This design was run with a modified .lib file in place of the original IHP SG13G2 PDK's. Gate delays, capacitances and power were changed (see the excerpt below), so these are not the results of the original IHP SG13G2. The PDK's .lef, .gds and wire RC files are unchanged.

$ cat src/rtl/seq_addsub.sv
// rtl/seq_addsub.sv - multi-cycle chunked ripple adder/subtractor with valid/ready handshakes
//
// Ports:
//   clk        rising-edge clock
//   rst        synchronous active-high reset
//   in_valid   operands/mode valid; accepted when in_ready is high
//   in_ready   high only while idle
//   a, b       WIDTH-bit operands
//   cin        carry-in (add) / borrow-in (subtract)
//   sub        0 = add, 1 = subtract
//   out_valid  result fields valid; held until out_ready
//   out_ready  consumer accepts the result
//   sum        WIDTH-bit result, modulo 2^WIDTH
//   cout       carry out of MSB (subtract: 1 = no borrow)
//   ovf        two's-complement signed overflow
//   zero       sum == 0
module seq_addsub #(
  parameter int WIDTH = 16,
  parameter int CHUNK = 4
) (
  input  logic             clk,
  input  logic             rst,
  input  logic             in_valid,
  output logic             in_ready,
  input  logic [WIDTH-1:0] a,
  input  logic [WIDTH-1:0] b,
  input  logic             cin,
  input  logic             sub,
  output logic             out_valid,
  input  logic             out_ready,
  output logic [WIDTH-1:0] sum,
  output logic             cout,
  output logic             ovf,
  output logic             zero
);

  localparam int N  = WIDTH / CHUNK;
  localparam int CW = (N > 1) ? $clog2(N) : 1;
  localparam logic [CW-1:0] LAST = CW'(N - 1);

  localparam logic [1:0] S_IDLE = 2'd0;
  localparam logic [1:0] S_RUN  = 2'd1;
  localparam logic [1:0] S_DONE = 2'd2;

  logic [1:0]       state;
  logic [CW-1:0]    cnt;
  logic [WIDTH-1:0] a_r;
  logic [WIDTH-1:0] b_r;
  logic             carry_r;
  logic [WIDTH-1:0] sum_r;
  logic             cout_r;
  logic             ovf_r;
  logic             zero_r;
  logic             out_valid_r;

  logic [CHUNK-1:0] chunk_sum;
  logic             cy;
  logic             cy_msb;
  logic [WIDTH-1:0] sum_next;

  // Operands are shifted right one chunk per cycle, so the active chunk is
  // always the low CHUNK bits; the result is shifted in from the top.
  always_comb begin
    cy        = carry_r;
    cy_msb    = carry_r;
    chunk_sum = '0;
    for (int i = 0; i < CHUNK; i++) begin
      // full-adder cell; cy_msb ends up as the carry into the chunk's top bit
      cy_msb       = cy;
      chunk_sum[i] = a_r[i] ^ b_r[i] ^ cy;
      cy           = (a_r[i] & b_r[i]) | (cy & (a_r[i] ^ b_r[i]));
    end
  end

  assign sum_next = (sum_r >> CHUNK) | (WIDTH'(chunk_sum) << (WIDTH - CHUNK));

  always_ff @(posedge clk) begin
    if (rst) begin
      state       <= S_IDLE;
      cnt         <= '0;
      a_r         <= '0;
      b_r         <= '0;
      carry_r     <= 1'b0;
      sum_r       <= '0;
      cout_r      <= 1'b0;
      ovf_r       <= 1'b0;
      zero_r      <= 1'b0;
      out_valid_r <= 1'b0;
    end else begin
      case (state)
        S_IDLE: begin
          if (in_valid) begin
            // subtract is a + ~b + ~cin, so invert here and reuse the adder
            a_r     <= a;
            b_r     <= sub ? ~b : b;
            carry_r <= cin ^ sub;
            cnt     <= '0;
            state   <= S_RUN;
          end
        end
        S_RUN: begin
          a_r     <= a_r >> CHUNK;
          b_r     <= b_r >> CHUNK;
          carry_r <= cy;
          sum_r   <= sum_next;
          cnt     <= cnt + CW'(1);
          if (cnt == LAST) begin
            cout_r      <= cy;
            ovf_r       <= cy ^ cy_msb;
            zero_r      <= (sum_next == '0);
            out_valid_r <= 1'b1;
            state       <= S_DONE;
          end
        end
        S_DONE: begin
          if (out_ready) begin
            out_valid_r <= 1'b0;
            state       <= S_IDLE;
          end
        end
        default: state <= S_IDLE;
      endcase
    end
  end

  assign in_ready  = (state == S_IDLE);
  assign out_valid = out_valid_r;
  assign sum       = sum_r;
  assign cout      = cout_r;
  assign ovf       = ovf_r;
  assign zero      = zero_r;

endmodule

$ cat config.mk
export PLATFORM = ihp-sg13g2
export DESIGN_NAME = seq_addsub
export DESIGN_NICKNAME = d
export VERILOG_FILES = /design/src/rtl/seq_addsub.sv
export SDC_FILE = /design/constraint.sdc
export NUM_CORES = 1
export LEC_CHECK = 0
export BUFFER_PORTS_ARGS = -buffer_cell sg13g2_buf_1
export CAP_MARGIN = 5
export CORE_ASPECT_RATIO = 1.2
export CORE_MARGIN = 18
export CORE_UTILIZATION = 35
export CTS_CLUSTER_SIZE = 6
export DETAILED_ROUTE_END_ITERATION = 8
export LIB_FILES = /design/modified/sg13g2_stdcell_typ_1p20V_25C.lib
export PLACE_DENSITY = 0.52
export REMOVE_ABC_BUFFERS = 1
export SYNTH_ARGS = -nofsm -noshare
export SYNTH_HDL_FRONTEND = slang
export SYNTH_SLANG_ARGS = --single-unit
$ cat constraint.sdc
create_clock -name clk -period 3.2 [get_ports clk]
set_input_delay 0.48 -clock clk [delete_from_list [all_inputs] [get_ports clk]]
set_output_delay 0.48 -clock clk [all_outputs]
set_load 0.03 [all_outputs]
$ cat ihp-sg13g2_excerpts/config.mk
# From ihp-sg13g2/config.mk (excerpt)
# The design's config.mk overrides what is set with ?=.
export DONT_USE_CELLS += \
sg13g2_lgcp_1 \
sg13g2_sighold \
sg13g2_slgcp_1 \
sg13g2_dfrbp_2
export IO_PLACER_V ?= Metal2
export IO_PLACER_H ?= Metal3
export CORE_MARGIN ?= 17.5
export PLACE_DENSITY ?= 0.65
export MIN_ROUTING_LAYER    ?= Metal2
export MAX_ROUTING_LAYER    ?= Metal5
$ cat ihp-sg13g2_excerpts/tech.lef
# From ihp-sg13g2/lef/sg13g2_tech.lef (excerpt)
LAYER Metal2
  TYPE ROUTING ;
  DIRECTION VERTICAL ;
  PITCH 0.48 ;
  WIDTH 0.20 ;
END Metal2
LAYER Metal3
  TYPE ROUTING ;
  DIRECTION HORIZONTAL ;
  PITCH 0.42 ;
  WIDTH 0.20 ;
END Metal3
LAYER Metal4
  TYPE ROUTING ;
  DIRECTION VERTICAL ;
  PITCH 0.48 ;
  WIDTH 0.20 ;
END Metal4
LAYER Metal5
  TYPE ROUTING ;
  DIRECTION HORIZONTAL ;
  PITCH 0.42 ;
  WIDTH 0.20 ;
END Metal5
# From ihp-sg13g2/lef/sg13g2_stdcell.lef (excerpt)
SITE CoreSite
  CLASS CORE ;
  SIZE 0.48 BY 3.78 ;
END CoreSite
$ cat ihp-sg13g2_excerpts/setRC.tcl
# From ihp-sg13g2/setRC.tcl (excerpt)
# kohm/um and pF/um, for estimates until the routed wires are extracted.
set_layer_rc -layer Metal2 -resistance 2.53519E-03 -capacitance 1.69121E-04
set_layer_rc -layer Metal3 -resistance 1.54329E-03 -capacitance 1.82832E-04
set_layer_rc -layer Metal4 -resistance 6.31424E-04 -capacitance 1.66454E-04
set_layer_rc -layer Metal5 -resistance 6.84051E-04 -capacitance 8.57431E-05
set_wire_rc -signal -resistance 2.07259E-03 -capacitance 1.73072E-04
set_wire_rc -clock -resistance 2.48603E-03 -capacitance 1.44812E-04
$ cat ihp-sg13g2_excerpts/modified/cells.lib
/* modified .lib: these are not the original PDK's values */
/* An excerpt, not the whole library; the values are the modified ones that the flow read. Cells:
   for some kinds of gate, the type with the most total area after synthesis (run 1). Some cells of
   the worst setup path after synthesis (run 1) are included. Delay tables are given for some arcs
   of that path, cut to the rows and columns near its slews and loads. Of an arc's conditions, only
   those that set its delay on the path are kept. The other tables are samples, cut to their first
   index points. Other cells, attributes and tables are omitted. */
/* /design/modified/sg13g2_stdcell_typ_1p20V_25C.lib (modified) */
library (sg13g2_stdcell_typ_1p20V_25C) {
  delay_model : table_lookup;
  capacitive_load_unit (1,pf);
  leakage_power_unit : "1pW";
  time_unit : "1ns";
  voltage_unit : "1V";
  nom_voltage : 1.2;
  power_lut_template (POWER_7x7ds1) {
    variable_1 : input_transition_time;
    variable_2 : total_output_net_capacitance;
  }
  lu_table_template (TIMING_DELAY_7x7ds1) {
    variable_1 : input_net_transition;
    variable_2 : total_output_net_capacitance;
  }
  power_lut_template (passive_POWER_7x1ds1) {
    variable_1 : input_transition_time;
  }
  cell (sg13g2_a21oi_1) {
    area : 9.072;
    cell_leakage_power : 120.201;
    pin (Y) {
      direction : "output";
      function : "!((A1*A2)+B1)";
      max_capacitance : 0.3;
      timing () {
        related_pin : "A2";
        timing_sense : negative_unate;
        timing_type : combinational;
        cell_rise (TIMING_DELAY_7x7ds1) {
          index_1 ("0.0186, 0.0966, 0.174");
          index_2 ("0.001, 0.0234");
          values ( \
            "0.102199, 0.346799", \
            "0.154612, 0.408525", \
            "0.186253, 0.460305" \
          );
        }
      }
      internal_power () {
        related_pin : "B1";
        rise_power (POWER_7x7ds1) {
          index_1 ("0.0186, 0.0966");
          index_2 ("0.001, 0.0234");
          values ( \
            "0.00277802, 0.0033323", \
            "0.00270439, 0.00302401" \
          );
        }
      }
    }
    pin (A1) {
      direction : "input";
      capacitance : 0.00280295;
    }
    pin (A2) {
      direction : "input";
      capacitance : 0.00283603;
    }
    pin (B1) {
      direction : "input";
      capacitance : 0.00267681;
    }
  }
  cell (sg13g2_a22oi_1) {
    area : 10.8486;
    pin (Y) {
      direction : "output";
      function : "!((A1*A2)+(B1*B2))";
      max_capacitance : 0.3;
      timing () {
        related_pin : "B1";
        timing_sense : negative_unate;
        timing_type : combinational;
        when : "(A1 * !A2)";
        cell_fall (TIMING_DELAY_7x7ds1) {
          index_1 ("0.0966, 0.174, 0.3294");
          index_2 ("0.001, 0.0234, 0.039");
          values ( \
            "0.121037, 0.315782, 0.436057", \
            "0.150194, 0.374522, 0.500411", \
            "0.189633, 0.470775, 0.612174" \
          );
        }
      }
    }
    pin (A1) {
      direction : "input";
      capacitance : 0.00288636;
    }
    pin (A2) {
      direction : "input";
      capacitance : 0.00287899;
    }
    pin (B1) {
      direction : "input";
      capacitance : 0.00282522;
    }
    pin (B2) {
      direction : "input";
      capacitance : 0.00280431;
    }
  }
  cell (sg13g2_and2_1) {
    area : 9.072;
    pin (X) {
      direction : "output";
      function : "(A*B)";
      max_capacitance : 0.3;
      timing () {
        related_pin : "B";
        timing_sense : positive_unate;
        timing_type : combinational;
        cell_rise (TIMING_DELAY_7x7ds1) {
          index_1 ("0.174, 0.3294, 0.6408, 1.263");
          index_2 ("0.001, 0.0234");
          values ( \
            "0.153575, 0.242113", \
            "0.19158, 0.283273", \
            "0.243619, 0.344983", \
            "0.311876, 0.429619" \
          );
        }
      }
    }
    pin (A) {
      direction : "input";
      capacitance : 0.00226288;
    }
    pin (B) {
      direction : "input";
      capacitance : 0.00225715;
    }
  }
  cell (sg13g2_and3_1) {
    area : 12.7008;
    cell_leakage_power : 217.06;
    pin (X) {
      direction : "output";
      function : "(A*B*C)";
      max_capacitance : 0.3;
    }
    pin (A) {
      direction : "input";
      capacitance : 0.00225679;
    }
    pin (B) {
      direction : "input";
      capacitance : 0.00223782;
    }
    pin (C) {
      direction : "input";
      capacitance : 0.00224501;
    }
  }
  cell (sg13g2_buf_1) {
    area : 7.2576;
    cell_leakage_power : 150.031;
    pin (X) {
      direction : "output";
      function : "A";
      max_capacitance : 0.3;
      timing () {
        related_pin : "A";
        timing_sense : positive_unate;
        timing_type : combinational;
        cell_rise (TIMING_DELAY_7x7ds1) {
          index_1 ("0.0186, 0.0966");
          index_2 ("0.0234, 0.039");
          values ( \
            "0.178738, 0.246281", \
            "0.231303, 0.298956" \
          );
        }
      }
    }
    pin (A) {
      direction : "input";
      capacitance : 0.00282924;
    }
  }
  cell (sg13g2_dfrbpq_1) {
    area : 48.9888;
    cell_leakage_power : 883.193;
    pin (Q) {
      direction : "output";
      function : "IQ";
      max_capacitance : 0.3;
      timing () {
        related_pin : "CLK";
        timing_sense : non_unate;
        timing_type : rising_edge;
        cell_fall (TIMING_DELAY_7x7ds1) {
          index_1 ("0.0186, 0.0966");
          index_2 ("0.001, 0.0234");
          values ( \
            "0.215999, 0.292765", \
            "0.268652, 0.345594" \
          );
        }
      }
    }
    pin (CLK) {
      direction : "input";
      capacitance : 0.00304665;
      internal_power () {
        rise_power (passive_POWER_7x1ds1) {
          index_1 ("0.0186, 0.0966");
          values ( \
            "0.013698, 0.013219" \
          );
        }
      }
    }
    pin (D) {
      direction : "input";
      capacitance : 0.00156158;
    }
    pin (RESET_B) {
      direction : "input";
      capacitance : 0.00559533;
    }
    ff (IQ,IQN) {
      clear : "RESET_B'";
      clocked_on : "CLK";
      next_state : "D";
    }
  }
  cell (sg13g2_inv_1) {
    area : 5.4432;
    cell_leakage_power : 91.3546;
    pin (Y) {
      direction : "output";
      function : "!(A)";
      max_capacitance : 0.3;
      timing () {
        related_pin : "A";
        timing_sense : negative_unate;
        timing_type : combinational;
        cell_rise (TIMING_DELAY_7x7ds1) {
          index_1 ("0.0186, 0.0966");
          index_2 ("0.001, 0.0234");
          values ( \
            "0.0257059, 0.106121", \
            "0.0497917, 0.159224" \
          );
        }
      }
    }
    pin (A) {
      direction : "input";
      capacitance : 0.00349829;
    }
  }
  cell (sg13g2_mux2_1) {
    area : 18.144;
    cell_leakage_power : 440.947;
    pin (X) {
      direction : "output";
      function : "(!S*A0)+(S*A1)";
      max_capacitance : 0.3;
      timing () {
        related_pin : "A0";
        timing_sense : positive_unate;
        timing_type : combinational;
        cell_rise (TIMING_DELAY_7x7ds1) {
          index_1 ("0.0186, 0.0966");
          index_2 ("0.001, 0.0234, 0.039");
          values ( \
            "0.133751, 0.25331, 0.32846", \
            "0.193875, 0.313996, 0.38931" \
          );
        }
      }
    }
    pin (A0) {
      direction : "input";
      capacitance : 0.00272494;
    }
    pin (A1) {
      direction : "input";
      capacitance : 0.00282692;
    }
    pin (S) {
      direction : "input";
      capacitance : 0.0049493;
    }
  }
  cell (sg13g2_nand2_1) {
    area : 7.2576;
    cell_leakage_power : 138.118;
    pin (Y) {
      direction : "output";
      function : "!(A*B)";
      max_capacitance : 0.3;
      timing () {
        related_pin : "A";
        timing_sense : negative_unate;
        timing_type : combinational;
        cell_rise (TIMING_DELAY_7x7ds1) {
          index_1 ("0.0186, 0.0966, 0.174");
          index_2 ("0.001, 0.0234, 0.039");
          values ( \
            "0.0299878, 0.114656, 0.171727", \
            "0.0576914, 0.170957, 0.230064", \
            "0.0715167, 0.215567, 0.281733" \
          );
        }
      }
      internal_power () {
        related_pin : "B";
        rise_power (POWER_7x7ds1) {
          index_1 ("0.0186, 0.0966, 0.174");
          index_2 ("0.001, 0.0234, 0.039");
          values ( \
            "0.0017647, 0.00189817, 0.00187584", \
            "0.00162669, 0.00177502, 0.00177972", \
            "0.00173194, 0.00171923, 0.0017528" \
          );
        }
      }
    }
    pin (A) {
      direction : "input";
      capacitance : 0.00331882;
    }
    pin (B) {
      direction : "input";
      capacitance : 0.00342484;
    }
  }
  cell (sg13g2_nor2_1) {
    area : 7.2576;
    cell_leakage_power : 111.117;
    pin (Y) {
      direction : "output";
      function : "!(A+B)";
      max_capacitance : 0.3;
      timing () {
        related_pin : "A";
        timing_sense : negative_unate;
        timing_type : combinational;
        cell_rise (TIMING_DELAY_7x7ds1) {
          index_1 ("0.0186, 0.0966, 0.174");
          index_2 ("0.001, 0.0234, 0.039, 0.0648");
          values ( \
            "0.0784426, 0.323355, 0.491242, 0.768344", \
            "0.122692, 0.381555, 0.550006, 0.82823", \
            "0.146735, 0.432337, 0.602937, 0.881342" \
          );
        }
      }
    }
    pin (A) {
      direction : "input";
      capacitance : 0.00288865;
    }
    pin (B) {
      direction : "input";
      capacitance : 0.00277311;
    }
  }
  cell (sg13g2_o21ai_1) {
    area : 9.072;
    cell_leakage_power : 243.149;
    pin (Y) {
      direction : "output";
      function : "!((A1+A2)*B1)";
      max_capacitance : 0.3;
      timing () {
        related_pin : "A1";
        timing_sense : negative_unate;
        timing_type : combinational;
        cell_rise (TIMING_DELAY_7x7ds1) {
          index_1 ("0.0186, 0.0966");
          index_2 ("0.001, 0.0234, 0.039");
          values ( \
            "0.111625, 0.373457, 0.552743", \
            "0.159232, 0.427573, 0.607332" \
          );
        }
      }
    }
    pin (A1) {
      direction : "input";
      capacitance : 0.00404586;
    }
    pin (A2) {
      direction : "input";
      capacitance : 0.00400872;
    }
    pin (B1) {
      direction : "input";
      capacitance : 0.00385156;
    }
  }
  cell (sg13g2_or2_1) {
    area : 9.072;
    cell_leakage_power : 159.704;
    pin (X) {
      direction : "output";
      function : "(A+B)";
      max_capacitance : 0.3;
      timing () {
        related_pin : "A";
        timing_sense : positive_unate;
        timing_type : combinational;
        cell_rise (TIMING_DELAY_7x7ds1) {
          index_1 ("0.0186, 0.0966");
          index_2 ("0.001, 0.0234, 0.039");
          values ( \
            "0.057494, 0.124788, 0.169089", \
            "0.095401, 0.163229, 0.207584" \
          );
        }
      }
    }
    pin (A) {
      direction : "input";
      capacitance : 0.00207375;
    }
    pin (B) {
      direction : "input";
      capacitance : 0.00192958;
    }
  }
  cell (sg13g2_tiehi) {
    area : 7.2576;
    cell_leakage_power : 94.6477;
    pin (L_HI) {
      direction : "output";
      function : "1";
    }
  }
  cell (sg13g2_xor2_1) {
    area : 14.5152;
    cell_leakage_power : 384.419;
    pin (X) {
      direction : "output";
      function : "(A^B)";
      max_capacitance : 0.3;
      timing () {
        related_pin : "A";
        timing_sense : non_unate;
        timing_type : combinational;
        cell_rise (TIMING_DELAY_7x7ds1) {
          index_1 ("0.0186, 0.0966, 0.174");
          index_2 ("0.001, 0.0234, 0.039");
          values ( \
            "0.0657733, 0.213547, 0.314757", \
            "0.0978204, 0.250619, 0.352158", \
            "0.117432, 0.281826, 0.384215" \
          );
        }
      }
    }
    pin (A) {
      direction : "input";
      capacitance : 0.00494093;
    }
    pin (B) {
      direction : "input";
      capacitance : 0.00441662;
    }
  }
}
# results with the modified .lib
Cells and area after synthesis (run 1), for the excerpt's cell types
{ "synth_cell_usage": {"columns": ["cell_type", "n", "area_um2"], "rows": [
  ["dfrbpq_1", 57, 2792.4],
  ["a21oi_1", 62, 562.5],
  ["nand2_1", 68, 493.5],
  ["xor2_1", 16, 232.2],
  ["a22oi_1", 20, 217.0],
  ["nor2_1", 25, 181.4],
  ["o21ai_1", 16, 145.2],
  ["buf_1", 11, 79.8],
  ["inv_1", 6, 32.7],
  ["and3_1", 2, 25.4],
  ["and2_1", 2, 18.1],
  ["mux2_1", 1, 18.1],
  ["or2_1", 2, 18.1],
  ["tiehi", 1, 7.3],
  ["types not in the excerpt (18)", 44, 562.5],
  ["all cells", 333, 5386.2]
]} }

Cell delays on the worst setup path before layout (run 1)
Ideal clock, no wire load.
{ "synth_path_start": {"kind": "flip-flop to flip-flop", "launch_clk_at_ns": 0.0000} }
{ "synth_path_arcs": {"columns": ["cell_type", "arc", "edge_in_out", "input_slew_ns", "fanout", "load_pF", "cell_delay_ns", "t_out_ns"], "rows": [
  ["dfrbpq_1", "CLK->Q", "rise->fall", 0.0000, 5, 0.0179, 0.2612, 0.2612],
  ["nor2_1", "A->Y", "fall->rise", 0.0880, 2, 0.0323, 0.4712, 0.7325],
  ["and2_1", "B->X", "rise->rise", 0.5228, 3, 0.0087, 0.2574, 0.9899],
  ["buf_1", "A->X", "rise->rise", 0.0748, 10, 0.0295, 0.2432, 1.2331],
  ["a22oi_1", "B1->Y", "rise->fall", 0.1993, 1, 0.0028, 0.1753, 1.4084],
  ["a21oi_1", "A2->Y", "fall->rise", 0.1243, 1, 0.0016, 0.1724, 1.5807]
]} }
{ "synth_path_end": {"arrival_ns": 1.5807, "required_time_ns": 2.9939, "setup_slack_ns": 1.4132} }

# results with the modified .lib
==> results of run 1 <==
==> final cells by class <==
class	count	area, µm²	area share
repair buffers	89	655	0.0986
inverters	6	32.7	0.00492
clock buffers	24	455	0.0686
multi-input cells	245	2290	0.345
tie cells	57	414	0.0623
flip-flops and latches	57	2790	0.420
==> critical path, stage by stage (launching register included) <==
cell,delay (ns)
dfrbpq_1,0.33
nor2b_1,0.48
buf_4,0.38
buf_1,0.22
buf_1,0.32
nand2_1,0.14
a21oi_1,0.15
==> synth_stat cells <==
master / n
nand4_1: 1
a21oi_2: 3
buf_1: 11
or3_2: 1
nand2_1: 68
and3_1: 2
nor4_1: 1
o21ai_1: 16
or4_1: 1
buf_8: 3
xnor2_1: 7
and2_1: 2
or2_1: 2
xor2_1: 16
mux2_1: 1
a22oi_1: 20
inv_1: 6
nor2b_1: 1
nor3_1: 3
nor2_2: 2
dfrbpq_1: 57
nand2b_2: 1
a21oi_1: 62
nand3_1: 4
nand3b_1: 1
nor2_1: 25
nand2b_1: 1
buf_4: 4
a21o_1: 3
buf_2: 6
and4_1: 1
tiehi: 1
==> cells by family (layout without fill, tap and decap cells) <==
logic type                count (synthesis)  in the layout  share of synthesized area
and+or+nand+nor                         117            117                      0.173
AOI/OAI and AO/OA                       104            104                      0.187
DFF                                      57             57                      0.518
buffers and inverters                    30            119                     0.0549
xor gates and xnor gates                 23             23                     0.0620
other                                     1             57                    0.00135
muxes                                     1              1                    0.00337
==> cell usage in the layout (no fill, tap or decap), drive strengths merged, types with 2 or more instances in the layout <==
master	count
xnor2	7
nor3	3
nand2	68
o21ai	16
xor2	16
nand3	4
a22oi	20
nor2	27
and2	2
tiehi	57
nand2b	2
a21oi	65
buf	113
a21o	3
or2	2
inv	6
and3	2
dfrbpq	57
==> power breakdown <==
part           internal (µW)  switching [µW]
Sequential              1240            18.5
Clock                    307             239
Combinational           53.4            91.9
==> per-stage QoR <==
stage | worst slack, ns | total power, µW
floorplan | -0.0233 | 1380
global placement | 0.940 | 1420
detailed placement | 0.910 | 1430
CTS | 0.926 | 1970
global route | 0.751 | 2020
finish | 0.964 | 1950
==> worst max path at each step <==
stage / to / start / slack, ns
after CTS: sum[10] / state[0] / 0.93
after detailed placement: a_r[8] / in_valid / 0.91
after global routing: sum[10] / state[0] / 0.75
final: sum[10] / state[0] / 0.96
after global placement: a_r[1] / in_valid / 0.94
after floorplan: b_r[0] / in_valid / -0.02
==> sequential cells by signal, indices dropped and copies added (netlist names), 2 cells and up <==
signal and flops:
b_r 16, a_r 16, sum 16, cnt 2, state 2
==> metal layers <==
metal	wire length [µm]	track usage
Metal4	30	0
Metal5	0	0
Metal2	5770	0.146
Metal3	4250	0.0908
==> metrics, run 1 <==
Final Hold Vio Count=0; share of cells above drive strength 1=0.0690; iteration count of the initial detailed-routing pass=4; Finished Layout Cells=approximately 480; Remaining DRCs=0; CTS tree=built; Synth cell types=32; post-route ant nets=0; cts repair resizes=0; FF-to-FF setup slack=approximately 0.96 ns; Critical Path RT=3.59 ns; cts hold-fix bufs=0; CTS root buffer=buf_4; Max transition margin=0.840; Placer Congestion=a little under 0.5; Hold Crit Start=a[15]; n_taps=0; FF-to-FF path depth=6; chip width=roughly 150 µm; Area growth syn-to-layout=23.3%; Placed Instance Area=slightly above 0.006 mm²; Leakage=~0.87 µW; Warnings, synthesis=1; Worst Path Max Fanout=8; first-pass GRT wire length=~16000 µm; H-tree levels=4; Final Cell Area=0.00664 mm²; max-fanout violation count=1; vias in the first global route=between 2000 and 3000; DR iter-0 viols=between 70 and 80; GRT Util Overall=0.0575; IO Pins=between 50 and 60; cell taking the most area after synthesis=dfrbpq_1; # placed instances=~450; Hold Path Class=in2reg; Final min period=between 2 and 2.5 ns; #FFs+latches synth=57; Synth Instances=approximately 330; Routed WL per cell=roughly 21 µm; hold path cells=3; area of the die=0.0257 mm²; PortBufs=58; routed vias=~2500; Worst-Margin Slew=roughly 0.4 ns; initial antenna violation count=0; max_cap viols=0; Startpoint Class=flop; worst skew pair latency=~0.60 ns; Final Setup Violations=0; Clock Skews=~0.0040 ns; cts bufs inserted=17; grt ovf=0; CP Class=reg2reg; post-DR vias/cell=5.30; max-slew violations=0; overall routed net length=~10000 µm; Initial Util=0.361; post-CTS setup buffers=0; Detailed Place HPWL=7860 µm; number of fillers in the final layout=around 950; Peak Freq=447 MHz; PwrDens=~300 mW/mm²; top cells by area, synth=dfrbpq_1 52%, a21oi_1 10%, nand2_1 9.2%; post-synthesis sequential area ratio=0.518; Reg-to-Reg End=sum[10]; clk buf depth=2; Min-Delay Endpoint=a_r[15]; nets@finish=around 510; WP data arrival=approximately 2.6 ns; status=finished with violations; Std-Cell Core Area=approximately 0.015 mm²; diodes inserted=0; row count=35; Setup TNS=0 ns; Post-Syn Area=about 0.0054 mm²; Die Y=approximately 170 µm; syn avg cell area=approximately 16 µm²; Worst setup EP type=flop; worst r2r src=state[0]; unrepaired setup endpoints after global routing=false; worst hold margin=~0.22 ns; area share of the largest cell type after synthesis=0.518; Clock transition at path regs=roughly 0.060 ns; largest net degree at the start of global routing=17; period utilisation layout=0.699; failing checks=max-fanout violations; maximum VDD drop=~2500 µV; clk sinks=57; Util after Layout=0.445
No activity file was read; power rests on OpenSTA's default activity.
==> run 2: changes to the inputs <==
==> constraint.sdc (replaced) <==
create_clock -name clk -period 2.1 [get_ports clk]
set_input_delay 0.315 -clock clk [delete_from_list [all_inputs] [get_ports clk]]
set_output_delay 0.315 -clock clk [all_outputs]
set_load 0.03 [all_outputs]
# results with the modified .lib
==> run 2 against run 1 <==
Effect of this change: the flow still finishes with violations (max-fanout violations); clock-buffer cell count stayed put; fmax is 21% higher; first-iteration DRC count is 14% higher; total power is 53% higher; setup slack worse by 0.72 ns; combinational power is 63% higher; clock skew is 0.0041 ns higher; core utilization is 1.2 points higher; critical path type unchanged; largest cell class unchanged; largest power group unchanged; highest routed layer unchanged.
==> metrics, run 2 (synthesized netlist as in run 1, its figures left out) <==
Std-Cell Core Area=0.0149 mm² (unchanged); DR iter-0 viols=87 (+14%); maximum VDD drop=3550 µV (+40%); vias in the first global route=2649 (-3.1%); Setup TNS=0 ns (unchanged); Peak Freq=540 MHz (+21%); worst skew pair latency=0.61 ns (about the same); Area growth syn-to-layout=26.6%; CP top delay family=compound AO/OA/AOI/OAI gates; Placer Congestion=0.491 (-0.28%); Max transition margin=0.853 (+0.0126); unrepaired setup endpoints after global routing=false; Final Cell Area=0.00682 mm² (+2.7%); n_taps=0 (unchanged); area of the die=0.0257 mm² (unchanged); row count=35 (unchanged); commonest cells after routing, fill and taps aside=91 x buf_1, 68 x nand2_1, 62 x a21oi_1; sequential cell area=0.00279 mm² (unchanged); failing checks=max-fanout violations; Clock Skews=0.00805 ns (+0.00409 ns); IO Pins=59 (unchanged); CTS root buffer=buf_4; first-pass GRT wire length=16900 µm (+3.5%); H-tree levels=4 (unchanged); Final min period=1.85 ns (-0.384 ns); post-DR vias/cell=5.20 (-1.8%); max-fanout violation count=1 (unchanged); Die Y=172 µm (unchanged); cts hold-fix bufs=0 (unchanged); Worst setup EP type=flop; overall routed net length=10400 µm (+3.4%); share of cells above drive strength 1=0.0894 (+0.0204); worst path cell trace=a21oi_2 -> o21ai_1 -> and3_1 -> mux2_1 -> a21oi_2; Detailed Place HPWL=8170 µm (+4.0%); initial antenna violation count=0 (unchanged); Clock transition at path regs=0.06 ns (about the same); commonest non-fill, non-tap cell in the layout=buf_1; number of fillers in the final layout=950 (-0.21%); Startpoint Class=flop; max_cap viols=0 (unchanged); grt ovf=0 (unchanged); CTS tree=built; Critical Path RT=2.52 ns (-1.07 ns); Multi-input gate area=0.00230 mm² (+0.16%); slowest stage delay, CP=0.36 ns (-0.12 ns); post-route ant nets=0 (unchanged); routed vias=2560 (+1.0%); Placed Instance Area=0.00636 mm² (+2.9%); PwrDens=438 mW/mm² (+49%); diodes inserted=0 (unchanged); WP data arrival=2.27 ns (-0.36 ns); Initial Util=0.361 (unchanged); Leakage=0.852 µW (-1.7%); iteration count of the initial detailed-routing pass=4 (unchanged); Final Setup Violations=0 (unchanged); PortBufs=58 (unchanged); Place WS=0.219 ns (-0.691 ns); Pwr Total=2990 µW (+53%); Routed WL per cell=21.1 µm (+0.47%); GRT Util Overall=0.0599 (+0.00241); clk sinks=57 (unchanged); slowest cell on the critical path=dfrbpq_1; # placed instances=468 (+3.1%); CP Class=reg2reg; Finished Layout Cells=492 (+2.9%); Final Hold Vio Count=0 (unchanged); nets@finish=525 (+2.7%); setup ws final=0.249 ns (-0.716 ns); clk buf depth=2 (unchanged); chip width=149 µm (unchanged); Worst Path Max Fanout=6 (-2); Remaining DRCs=0 (unchanged); max-slew violations=0 (unchanged); Worst-Margin Slew=0.370 ns (-0.0315 ns); cts repair resizes=0 (unchanged); cts bufs inserted=17 (unchanged); CP bufs+invs=0 (-3); period utilisation layout=0.882 (+0.183); status=finished with violations; largest net degree at the start of global routing=17 (unchanged); post-CTS setup buffers=0 (unchanged); CP dominant cell by count=a21oi_2; Hold Path Class=in2reg
run 2: path summary, 6_finish.rpt:
kind         startpoint      end  slack (ns)  cells after the start
min               a[15]  a_r[15]        0.04                      3
max reg2reg     carry_r      ovf        0.25                      5
max             carry_r      ovf        0.25                      5
min reg2reg        zero     zero        0.47                      2
run 2: where the power goes:
part	switching, µW	internal (µW)
clock	362	468
combinational	144	92.5
sequential	28.6	1890
total	534	2450
run 2: final cells by class:
cell class	instances	share of cell area
flip-flops and latches	57	0.409
multi-input cells	245	0.336
inverters	6	0.00479
clock buffers	24	0.0668
repair buffers	103	0.122
tie cells	57	0.0606
run 2: routing by layer:
layer	vias up	wire (µm)	GRT usage
Metal1	1444	-	-
Metal3	8	4420	0.0897
Metal2	1108	5930	0.158
Metal5	-	0	0
Metal4	0	44	0
run 2: per-stage QoR:
stage | hold WS (ns) | util
2_1_floorplan | 0.395 | -
3_3_place_gp | 0.436 | 0.426
3_5_place_dp | 0.448 | 0.426
4_1_cts | 0.0116 | 0.457
5_1_grt | 0.0159 | 0.457
6_report | 0.0446 | 0.457
run 2: worst min-delay path, cell delays in order:
cell,delay (ns)
buf_1,0.08
a22oi_1,0.11
nor2_1,0.09
==> run 3: changes to the inputs <==
--- a/config.mk
+++ b/config.mk
@@ -7,7 +7,7 @@
 export LEC_CHECK = 0
 export BUFFER_PORTS_ARGS = -buffer_cell sg13g2_buf_1
 export CAP_MARGIN = 5
-export CORE_ASPECT_RATIO = 1.2
+export CORE_ASPECT_RATIO = 0.7
 export CORE_MARGIN = 18
 export CORE_UTILIZATION = 35
 export CTS_CLUSTER_SIZE = 6
# results with the modified .lib
==> run 3 against run 2 <==
Effect of this change: the flow still finishes with violations (max-fanout violations); fmax decreased by 3.2%; worst hold slack better by 0.055 ns; clock skew shrank 0.0012 ns; core utilization is 1.6 points higher; sequential power hardly changed; die area up 0.41%; global-route usage decreased by 0.061 points; critical endpoint is now cnt[1].
==> metrics, run 3 (synthesized netlist as in run 1, its figures left out) <==
CP top delay family=buffers and inverters; first-pass GRT wire length=16900 µm (-0.34%); Clock Skews=0.00689 ns (-0.00117 ns); number of fillers in the final layout=909 (-4.3%); vias in the first global route=2705 (+2.1%); largest net degree at the start of global routing=17 (unchanged); post-route ant nets=0 (unchanged); post-DR vias/cell=5.21 (about the same); Clk pwr share=0.388 (+0.110); Final min period=1.91 ns (+0.0608 ns); area of the die=0.0258 mm² (+0.41%); Remaining DRCs=0 (unchanged); WL Metal2=5360 µm (-9.6%); share of cells above drive strength 1=0.0903 (+0.000918); Hold Path Class=in2reg; clk sinks=57 (unchanged); Critical Path RT=2.44 ns (-0.08 ns); Placed Instance Area=0.00630 mm² (-1.0%); nets@finish=520 (-0.95%); combinational power share=0.067 (-0.012); Placer Congestion=0.491 (unchanged); n_taps=0 (unchanged); DR iter-0 viols=140 (+61%); Leakage=0.862 µW (+1.2%); maximum VDD drop=4450 µV (+26%); row count=27 (-23%); CP Class=reg2reg; Peak Freq=523 MHz (-3.2%); worst skew pair latency=0.55 ns (-0.06 ns); period utilisation layout=0.911 (+0.0289); H-tree levels=4 (unchanged); diodes inserted=0 (unchanged); CTS root buffer=buf_8; Final Cell Area=0.00714 mm² (+4.6%); CTS tree=built; overall routed net length=10500 µm (+1.1%); Detailed Place HPWL=8040 µm (-1.6%); Startpoint Class=flop; CP bufs+invs=3 (+3); WP data arrival=2.25 ns (-0.02 ns); Std-Cell Core Area=0.0151 mm² (+1.1%); Final Hold Vio Count=0 (unchanged); Final Setup Violations=0 (unchanged); PortBufs=58 (unchanged); initial antenna violation count=0 (unchanged); max_cap viols=0 (unchanged); DR WL Metal3=5040 µm (+14%); slowest cell on the critical path=o21ai_1; commonest cells after routing, fill and taps aside=86 x buf_1, 68 x nand2_1, 62 x a21oi_1; Die Y=140 µm (-19%); iteration count of the initial detailed-routing pass=4 (unchanged); GRT Util Overall=0.0593 (-0.000610); Worst setup EP type=flop; routed vias=2535 (-0.98%); cts bufs inserted=17 (unchanged); part of the power in registers=0.545 (-0.098); Setup TNS=0 ns (unchanged); Routed WL per cell=21.6 µm (+2.2%); slowest stage delay, CP=0.36 ns (about the same); max-slew violations=0 (unchanged); Worst Path Max Fanout=5 (-1); Max transition margin=0.863 (+0.0109); Pwr Total=3530 µW (+18%); chip width=184 µm (+23%); Switching Share=0.187 (+0.00848); failing checks=max-fanout violations; IO Pins=59 (unchanged); PwrDens=495 mW/mm² (+13%); Net Sw Power=662 µW (+24%); worst path cell trace=o21ai_1 -> buf_2 -> buf_1 -> buf_1 -> o21ai_1 -> a21oi_1; routed wl Metal4=106 µm (+140%); Internal=2870 µW (+17%); max-fanout violation count=1 (unchanged); Clock transition at path regs=0.05 ns (about the same); Area growth syn-to-layout=32.5%; unrepaired setup endpoints after global routing=true; worst hold margin=0.0998 ns (+0.0551 ns); commonest non-fill, non-tap cell in the layout=buf_1; grt ovf=0 (unchanged); Worst-Margin Slew=0.342 ns (-0.0273 ns); status=finished with violations; uppermost layer routed=Metal4; clk buf depth=2 (unchanged); Initial Util=0.357 (-0.00395)
-- run 3: final cells by class --
cell class	instances	area, µm²	area share
clock buffer	24	813	0.114
sequential	57	2790	0.391
multi-input combinational	245	2300	0.322
timing repair buffer	98	791	0.111
tie	57	414	0.0580
inverter	6	32.7	0.00458
-- run 3: worst min-delay path: stages --
cell	delay, ns
buf_1	0.08
a22oi_1	0.11
nor2_1	0.09
-- run 3: stage by stage --
step	std cells	setup WS [ns]	util
after floorplan	365	-1.01	-
after global placement	462	0.124	0.417
after detailed placement	462	0.0747	0.417
after CTS	486	0.148	0.471
after global routing	487	-0.0119	0.473
final	487	0.188	0.473
-- run 3: final timing paths --
path,cells past startpoint,to,slack [ns],from
setup / recovery,6,cnt[1],0.19,state[0]
hold / removal,3,a_r[13],0.1,a[13]
setup reg to reg,6,cnt[1],0.19,state[0]
hold reg to reg,2,b_r[5],0.47,b_r[9]
-- run 3: metal layers --
layer   vias to the layer above  track usage
Metal5                        -            0
Metal4                        0      0.00105
Metal3                       16        0.104
Metal2                     1086        0.136
Metal1                     1433            -
-- run 3: power groups by stage --
stage / logic, µW / registers [µW] / clock network [µW]
final: 236 / 1920 / 1370
after global routing: 269 / 1930 / 1460
after CTS: 235 / 1920 / 1400
after detailed placement: 234 / 1950 / 0
after global placement: 233 / 1950 / 0
after floorplan: 146 / 1950 / 0
-- run 3: timing repair --
| item | 4_1_cts | 5_1_grt |
|---|---|---|
| hold buffers | 0 | 0 |
| setup buffers | 0 | 1 |
| setup endpoints to repair | 0 | 4 |
| resized for setup | 0 | 4 |
